===== src/rtl/serial2parallel_chain_if.sv =====
// Signal bundle for one serial2parallel_chain node: the serial input side,
// the captured word and status, and the forwarded serial output side.
interface serial2parallel_chain_if #(
   parameter int WIDTH = 30
);
   localparam int CW = $clog2(WIDTH + 1);

   logic             in_data;
   logic             in_clk;
   logic             store;
   logic [WIDTH-1:0] output_data;
   logic             frame_valid;
   logic             short_frame;
   logic [CW-1:0]    bit_count;
   logic             out_data;
   logic             out_clk;
   logic             out_store;

   modport master (
      output in_data, in_clk, store,
      input  output_data, frame_valid, short_frame, bit_count,
             out_data, out_clk, out_store
   );

   modport slave (
      input  in_data, in_clk, store,
      output output_data, frame_valid, short_frame, bit_count,
             out_data, out_clk, out_store
   );
endinterface


===== src/rtl/serial2parallel_chain.sv =====
// Daisy-chainable serial-to-parallel receiver: fills its own WIDTH-bit word,
// then forwards further bits and the store strobe to the next node.
module serial2parallel_chain #(
   parameter int WIDTH     = 30,
   parameter bit MSB_FIRST = 1'b0
) (
   input logic                    clk,
   input logic                    rst,
   serial2parallel_chain_if.slave bus
);
   localparam int CW = $clog2(WIDTH + 1);

   typedef enum logic {FILL, FULL} state_t;

   state_t           state;
   logic [WIDTH-1:0] sreg, sreg_n, shifted;
   logic [CW-1:0]    cnt, cnt_n;
   logic [WIDTH-1:0] word, word_n;
   logic             fv, fv_n;
   logic             sf, sf_n;
   logic             odat, odat_n;
   logic             oclk, oclk_n;
   logic             ost, ost_n;

   always_ff @(posedge clk or posedge rst) begin
      if (rst) begin
         sreg <= '0;
         cnt  <= '0;
         word <= '0;
         fv   <= 1'b0;
         sf   <= 1'b0;
         odat <= 1'b0;
         oclk <= 1'b0;
         ost  <= 1'b0;
      end else begin
         sreg <= sreg_n;
         cnt  <= cnt_n;
         word <= word_n;
         fv   <= fv_n;
         sf   <= sf_n;
         odat <= odat_n;
         oclk <= oclk_n;
         ost  <= ost_n;
      end
   end

   always_comb begin
      if (MSB_FIRST)
         shifted = {sreg[WIDTH-2:0], bus.in_data};
      else
         shifted = {bus.in_data, sreg[WIDTH-1:1]};
   end

   always_comb begin
      state  = (cnt == CW'(WIDTH)) ? FULL : FILL;
      sreg_n = sreg;
      cnt_n  = cnt;
      word_n = word;
      fv_n   = 1'b0;
      sf_n   = sf;
      odat_n = odat;
      oclk_n = 1'b0;
      ost_n  = bus.store;
      if (bus.store) begin
         if (state == FULL) begin
            word_n = sreg;
            fv_n   = 1'b1;
            sf_n   = 1'b0;
         end else begin
            sf_n   = 1'b1;
         end
         cnt_n = '0;
         // A bit strobed with store opens the next frame and is never forwarded.
         if (bus.in_clk) begin
            sreg_n = shifted;
            cnt_n  = CW'(1);
         end
      end else if (bus.in_clk) begin
         if (state == FILL) begin
            sreg_n = shifted;
            cnt_n  = cnt + CW'(1);
         end else begin
            odat_n = bus.in_data;
            oclk_n = 1'b1;
         end
      end
   end

   assign bus.output_data = word;
   assign bus.frame_valid = fv;
   assign bus.short_frame = sf;
   assign bus.bit_count   = cnt;
   assign bus.out_data    = odat;
   assign bus.out_clk     = oclk;
   assign bus.out_store   = ost;
endmodule


===== src/flat_wrapper.sv =====
// flat-port wrapper written by rule: the top's interface ports become plain ports
module serial2parallel_chain_flat 
#(
   parameter int WIDTH     = 30,
   parameter bit MSB_FIRST = 1'b0
)
  (clk, rst, bus_in_data, bus_in_clk, bus_store, bus_output_data, bus_frame_valid, bus_short_frame, bus_bit_count, bus_out_data, bus_out_clk, bus_out_store);
  serial2parallel_chain_if #(.WIDTH(WIDTH)) bus_i ();
  input logic clk;
  input logic rst;
  input wire logic [$bits(bus_i.in_data)-1:0] bus_in_data;
  input wire logic [$bits(bus_i.in_clk)-1:0] bus_in_clk;
  input wire logic [$bits(bus_i.store)-1:0] bus_store;
  output wire logic [$bits(bus_i.output_data)-1:0] bus_output_data;
  output wire logic [$bits(bus_i.frame_valid)-1:0] bus_frame_valid;
  output wire logic [$bits(bus_i.short_frame)-1:0] bus_short_frame;
  output wire logic [$bits(bus_i.bit_count)-1:0] bus_bit_count;
  output wire logic [$bits(bus_i.out_data)-1:0] bus_out_data;
  output wire logic [$bits(bus_i.out_clk)-1:0] bus_out_clk;
  output wire logic [$bits(bus_i.out_store)-1:0] bus_out_store;
  assign bus_i.in_data = bus_in_data;
  assign bus_i.in_clk = bus_in_clk;
  assign bus_i.store = bus_store;
  assign bus_output_data = bus_i.output_data;
  assign bus_frame_valid = bus_i.frame_valid;
  assign bus_short_frame = bus_i.short_frame;
  assign bus_bit_count = bus_i.bit_count;
  assign bus_out_data = bus_i.out_data;
  assign bus_out_clk = bus_i.out_clk;
  assign bus_out_store = bus_i.out_store;
  serial2parallel_chain #(.WIDTH(WIDTH), .MSB_FIRST(MSB_FIRST)) u_core (.clk(clk), .rst(rst), .bus(bus_i));
endmodule

===== config.mk =====
export PLATFORM = asap7
export DESIGN_NAME = serial2parallel_chain_flat
export DESIGN_NICKNAME = d
export VERILOG_FILES = /design/src/rtl/serial2parallel_chain_if.sv /design/src/rtl/serial2parallel_chain.sv /design/src/flat_wrapper.sv
export SDC_FILE = /design/constraint.sdc
export NUM_CORES = 1
export LEC_CHECK = 0
export BUFFER_PORTS_ARGS = -buffer_cell BUFx2_ASAP7_75t_R
export CAP_MARGIN = 10
export CORE_ASPECT_RATIO = 1.1
export CORE_UTILIZATION = 50
export CORNER = BC
export CTS_BUF_LIST = BUFx8_ASAP7_75t_R
export DETAILED_ROUTE_END_ITERATION = 12
export PLACE_DENSITY = 0.73
export SLEW_MARGIN = 5
export SYNTH_ARGS = -nofsm -noshare
export SYNTH_HDL_FRONTEND = slang
export SYNTH_SLANG_ARGS = --single-unit

===== constraint.sdc =====
# times in ps, capacitances in fF
create_clock -name clk -period 390 [get_ports clk]
set_input_delay 78 -clock clk [delete_from_list [all_inputs] [get_ports clk]]
set_output_delay 78 -clock clk [all_outputs]
set_load 2 [all_outputs]

==> results.ini, run 1 <==
[run_status]
outcome = finished clean

[detailed_routing]
drtPass1Iterations = 2
via_count = 2983
post_drt_wl_per_cell_um = 1.58
wl_m3_um = 365
via_per_inst = 6.33
wl_m2_um = 282
dr_wl_m4_um = 70
routed_wl_um = 743
drtAntennaViolNets = 0
drt-initial-drc-count = 36
drcViolationCount = 0

[flow_run]
cap_violations = 0

[setup_path]
critical_path.startpoint_type = input pin
timing.rr.start = u_core.bus.bit_count[2]
crit_path_start = bus_in_clk
crit_fanout = 37
crit_slowest_cell = AO31x2
cp_cell_sequence = BUFx2 -> INVx1 -> AO31x2 -> AOI22x1
reg2regPathDepth = 3
crit_type = in2reg
crit_family = compound AO/OA/AOI/OAI gates
end_kind = flop
crit_cells = 4
slowest_delay_ps = 65
cp.arrival_ps = 270
reg2reg_slack_ps = 169
timing.rr.end = u_core.bus.output_data[2]
required_ps = 413
critPathCapture = u_core.sreg[10]
crit_buf_inv = 2

[clocking]
clkLatencyLatePin_ps = 39
cts_hold_buf = 0
cts_setup_buffers = 0
clkTransAtPathRegs_ps = 11
cts-resized-gates = 0
tritoncts = done
ctsLongestPathBuffers = 2
cts-htree-levels = 3
clock-sinks = 70
numCtsBuffers = 9
cts-root-buf = BUFx8

[grt]
track_usage = 0.0717
grt_pass1_wl_mm = 1.30
grt_max_degree = 71
grt.overflow.total = 0
grt_pass1_vias = 2883

[floorplan]
io_pins = 45
dieArea_um2 = 139
die_y_um = 12.3
start_util = 0.516
core_region_area_um2 = 92.8
die_x_um = 11.3
num_rows = 37

[hold_path]
holdCritStartpoint = u_core.sreg[0]
hp-class = reg2reg

[synth]
synth_top_area_share = 0.554
ys_seq_area_frac = 0.554
ys_seq_elements = 70
synth_cell_types = 23
synth_ff_type = DFFASRHQNx1
yosysTopAreaCell = DFFASRHQNx1
synthCells = 291
avgSynthCellArea_um2 = 0.165
async_flop_share = 1.00
synth_area_um2 = 47.9
synthMostInstantiatedCell = DFFASRHQNx1
synth_commonest_cells = DFFASRHQNx1 (70), INVx1 (44), AND4x1 (31)
yosysWarnings = 1
synth_area_leaders = DFFASRHQNx1 (55%), AOI22x1 (9.1%), AOI21x1 (7.3%)

[timing]
slew_violations = 0
layout_min_cycle_time_ps = 247
min_period_over_period = 0.632
hold_violations = 0
tightest_slew_ps = 214
holdWs_ps = 39.1
setup_viol = 0
tns_ps = 0
clock_skew_ps = 1.88
max_freq_mhz = 4050
max_slew_margin = 0.331
rsz0062_at_grt = no

[final_layout]
num_antenna_cells = 0
num-fill-cells = 507
drive_gt1_frac = 0.262
finalNonFillerCells = 471
areaGrowthSynthToFinish_pct = 18.0
nNetsFinal = 398
seqCellArea_um2 = 26.5
multi_input_area_um2 = 16.9

[place]
dp.cells = 456
hpwl_um = 486
place_congestion = 0.515
portBuffers = 44

[power_and_ir_drop]
power.static_leakage_nw = 31.6
peakVddDrop_uv = 3140
power_density_mw_per_mm2 = 10300

==> routing by layer <==
layer | share of wire | global-route usage | vias up
M6 | 0 | 0 | 0
M4 | 0.094 | 0.0231 | 32
M5 | 0.032 | 0.0297 | 0
M3 | 0.49 | 0.139 | 147
M2 | 0.38 | 0.163 | 1681
M7 | 0 | 0 | -
M1 | - | - | 1123
==> flip-flops by register name, summed over array words and instances, names as in the netlist <==
signal and flops:
u_core.bus.out_clk 1, u_core.bus.frame_valid 1, u_core.bus.out_data 1, u_core.bus.short_frame 1, u_core.sreg 30, u_core.bus.output_data 30
u_core.bus.out_store 1, u_core.bus.bit_count 5
==> per-stage QoR <==
| step | instance area, um2 | utilization | setup WS (ps) | total power, mW |
|---|---|---|---|---|
| after CTS | 56.5 | 0.609 | 149 | 0.583 |
| after detailed placement | 54.2 | 0.584 | 109 | 0.343 |
| after floorplan | 50.9 | - | 187 | 0.339 |
| final | 56.5 | 0.609 | 143 | 0.581 |
| after global routing | 56.5 | 0.609 | 136 | 0.596 |
| after global placement | 54.2 | 0.584 | 112 | 0.342 |
==> final cells by class <==
cell class / count / area share
clock inverters: 2 / 0.00155
multi-input cells: 150 / 0.300
inverters: 45 / 0.0356
clock buffers: 13 / 0.0402
well taps: 74 / 0.0382
repair buffers: 47 / 0.0614
tie cells: 70 / 0.0542
flip-flops and latches: 70 / 0.469
==> cell families after synthesis <==
kind of cell	after synthesis	share of synthesized area
DFF	70	0.554
AOI/OAI and AO/OA	71	0.195
other	1	0.000913
buffers and inverters	70	0.0919
and+or+nand+nor	79	0.159
==> worst reg2reg max path: stages, from the launching register on <==
cell         delay [ps]
DFFASRHQNx1          58
OR3x1                35
OR4x2                78
AOI21x1              35
==> report_power, final <==
group	internal [mW]	switching, mW
clock	0.151	0.0916
combinational	0.0244	0.0332
sequential	0.259	0.0218
==> worst min-delay path by stage <==
stage	to	slack (ps)	cells after the start
after detailed placement	u_core.sreg[0]	38	1
after global placement	u_core.sreg[0]	38	1
after CTS	u_core.sreg[0]	39	1
after global routing	u_core.sreg[0]	40	1
after floorplan	u_core.sreg[0]	37	1
final	u_core.sreg[0]	39	1
==> cell usage in the layout (no fill, tap or decap) <==
cell type	count
NOR2x1	4
BUFx3	3
AOI22x1	30
OR5x1	1
OR2x2	1
AND4x1	31
DFFASRHQNx1	70
AO21x1	4
INVx2	1
OA21x2	3
OR3x4	1
NOR3x1	1
OR4x2	3
AND2x2	30
AND3x1	3
BUFx8	13
INVx3	1
BUFx2	44
OA211x2	1
TIEHIx1	70
INVx1	45
OR3x1	4
AOI21x1	30
AO31x2	3
(Power assumes the default switching activity.)
==> run 2: changes to the inputs <==
Clock period 390 ps to 260 ps, I/O delays scaled along.
==> results.ini, run 2 (synthesis gave the netlist of run 1 again) <==
[run_status]
outcome = finished clean  ; unchanged

[grt]
grt_pass1_wl_mm = 1.39  ; was 1.30 mm
grt_pass1_vias = 2934  ; was 2883
track_usage = 0.0776  ; was 0.0717
grt.overflow.total = 0  ; unchanged
grt_max_degree = 71  ; unchanged

[clocking]
cts-resized-gates = 0  ; unchanged
ctsLongestPathBuffers = 2  ; unchanged
clock-sinks = 70  ; unchanged
cts_hold_buf = 0  ; unchanged
cts-root-buf = BUFx8  ; unchanged
clkLatencyLatePin_ps = 40  ; was 39 ps
clkTransAtPathRegs_ps = 11  ; about the same
numCtsBuffers = 9  ; unchanged
cts_setup_buffers = 0  ; unchanged
tritoncts = done  ; unchanged
cts-htree-levels = 3  ; unchanged

[power_and_ir_drop]
combinationalPowerShare = 0.101  ; was 0.099
p_seq_frac = 0.474  ; was 0.484
finalPower_uw = 885  ; was 581 uW
peakVddDrop_uv = 4160  ; was 3140 uV
p_switching_uw = 231  ; was 147 uW
p_int_uw = 654  ; was 434 uW
power.static_leakage_nw = 32.6  ; was 31.6 nW
swShare = 0.261  ; was 0.252
clock_power_share = 0.425  ; was 0.417
power_density_mw_per_mm2 = 15400  ; was 10300 mW/mm2

[setup_path]
cp.arrival_ps = 154  ; was 270 ps
required_ps = 208  ; was 413 ps
crit_type = reg2out  ; was in2reg
critical_path.startpoint_type = flop  ; was input pin
end_kind = output pin  ; was flop
crit_fanout = 10  ; was 37

[detailed_routing]
drtAntennaViolNets = 0  ; unchanged
via_count = 3090  ; was 2983
drtPass1Iterations = 3  ; was 2
drcViolationCount = 0  ; unchanged
routed_wl_um = 814  ; was 743 um
wl_m2_um = 305  ; was 282 um
wl_m3_um = 402  ; was 365 um
post_drt_wl_per_cell_um = 1.70  ; was 1.58 um
dr_wl_m4_um = 76  ; was 70 um
via_per_inst = 6.46  ; was 6.33
drt-initial-drc-count = 80  ; was 36

[final_layout]
areaGrowthSynthToFinish_pct = 19.7  ; was 18.0%
seqCellArea_um2 = 26.5  ; unchanged
multi_input_area_um2 = 16.9  ; unchanged
drive_gt1_frac = 0.280  ; was 0.262
num-fill-cells = 513  ; was 507
nNetsFinal = 404  ; was 398
final_cell_mix = DFFASRHQNx1 (70), TIEHIx1 (70), BUFx2 (44), INVx1 (43), AND4x1 (31)  ; was DFFASRHQNx1 (70), TIEHIx1 (70), INVx1 (45), BUFx2 (44), AND4x1 (31)
utilization = 0.618  ; was 0.609
num_antenna_cells = 0  ; unchanged

[place]
hpwl_um = 534  ; was 486 um
place_congestion = 0.518  ; was 0.515
portBuffers = 44  ; unchanged
preCtsSetupSlack_ps = 60.2  ; was 109 ps

[timing]
max_slew_margin = 0.691  ; was 0.331
slew_violations = 0  ; unchanged
hold_violations = 0  ; unchanged
min_period_over_period = 0.791
holdWs_ps = 17.5  ; was 39.1 ps
tightest_slew_ps = 99.0  ; was 214 ps
max_freq_mhz = 4860
tns_ps = 0  ; unchanged
layout_min_cycle_time_ps = 206
rsz0062_at_grt = no  ; unchanged
layout_setup_ws_ps = 54.4  ; was 143 ps
setup_viol = 0  ; unchanged
clock_skew_ps = 1.92  ; was 1.88 ps

[floorplan]
die_x_um = 11.3  ; unchanged
num_rows = 37  ; unchanged
io_pins = 45  ; unchanged
dieArea_um2 = 139  ; unchanged
die_y_um = 12.3  ; unchanged
start_util = 0.516  ; unchanged
core_region_area_um2 = 92.8  ; unchanged

[flow_run]
cap_violations = 0  ; unchanged

[hold_path]
hp-class = in2reg  ; was reg2reg

-- run 2: cell type report --
type,count,area share
clock inverter,3,0.00331
clock buffer,13,0.0397
multi-input combinational,150,0.295
tie,70,0.0534
tap,74,0.0376
inverter,45,0.0351
sequential,70,0.463
timing repair buffer,53,0.0727
-- run 2: per-stage QoR --
stage	area, um2	cells
after floorplan	50.9	360
after global routing	57.3	478
final	57.3	478
after CTS	57.3	478
after global placement	54.9	462
after detailed placement	54.9	462
-- run 2: per-layer routing --
| layer | global-route usage | part of all wire |
|---|---|---|
| M7 | 0 | 0 |
| M6 | 0 | 0 |
| M5 | 0.0339 | 0.036 |
| M4 | 0.0246 | 0.093 |
| M3 | 0.148 | 0.49 |
| M2 | 0.178 | 0.37 |
-- run 2: worst paths after layout --
kind,depth (start not counted),slack [ps],from,to
setup / recovery,2,54,u_core.bus.bit_count[0],bus_bit_count[0]
hold reg to reg,1,39,u_core.sreg[0],u_core.sreg[0]
max in group asynchronous,3,201,rst,u_core.bus.out_store
min in group asynchronous,3,35,rst,u_core.bus.output_data[9]
hold / removal,1,17,bus_store,u_core.bus.out_store
setup reg to reg,4,57,u_core.bus.bit_count[0],u_core.bus.output_data[9]
-- run 2: worst max-delay path: stages (launching register included) --
cell	delay (ps)
DFFASRHQNx1	69
INVx3	22
BUFx2	20
-- run 2: power by group through the flow --
stage / clock (mW) / combinational (mW) / sequential (mW)
floorplan: 0 / 0.0853 / 0.423
global placement: 0 / 0.0879 / 0.427
detailed placement: 0 / 0.0891 / 0.427
CTS: 0.378 / 0.0894 / 0.419
global route: 0.391 / 0.0951 / 0.421
finish: 0.376 / 0.0897 / 0.419
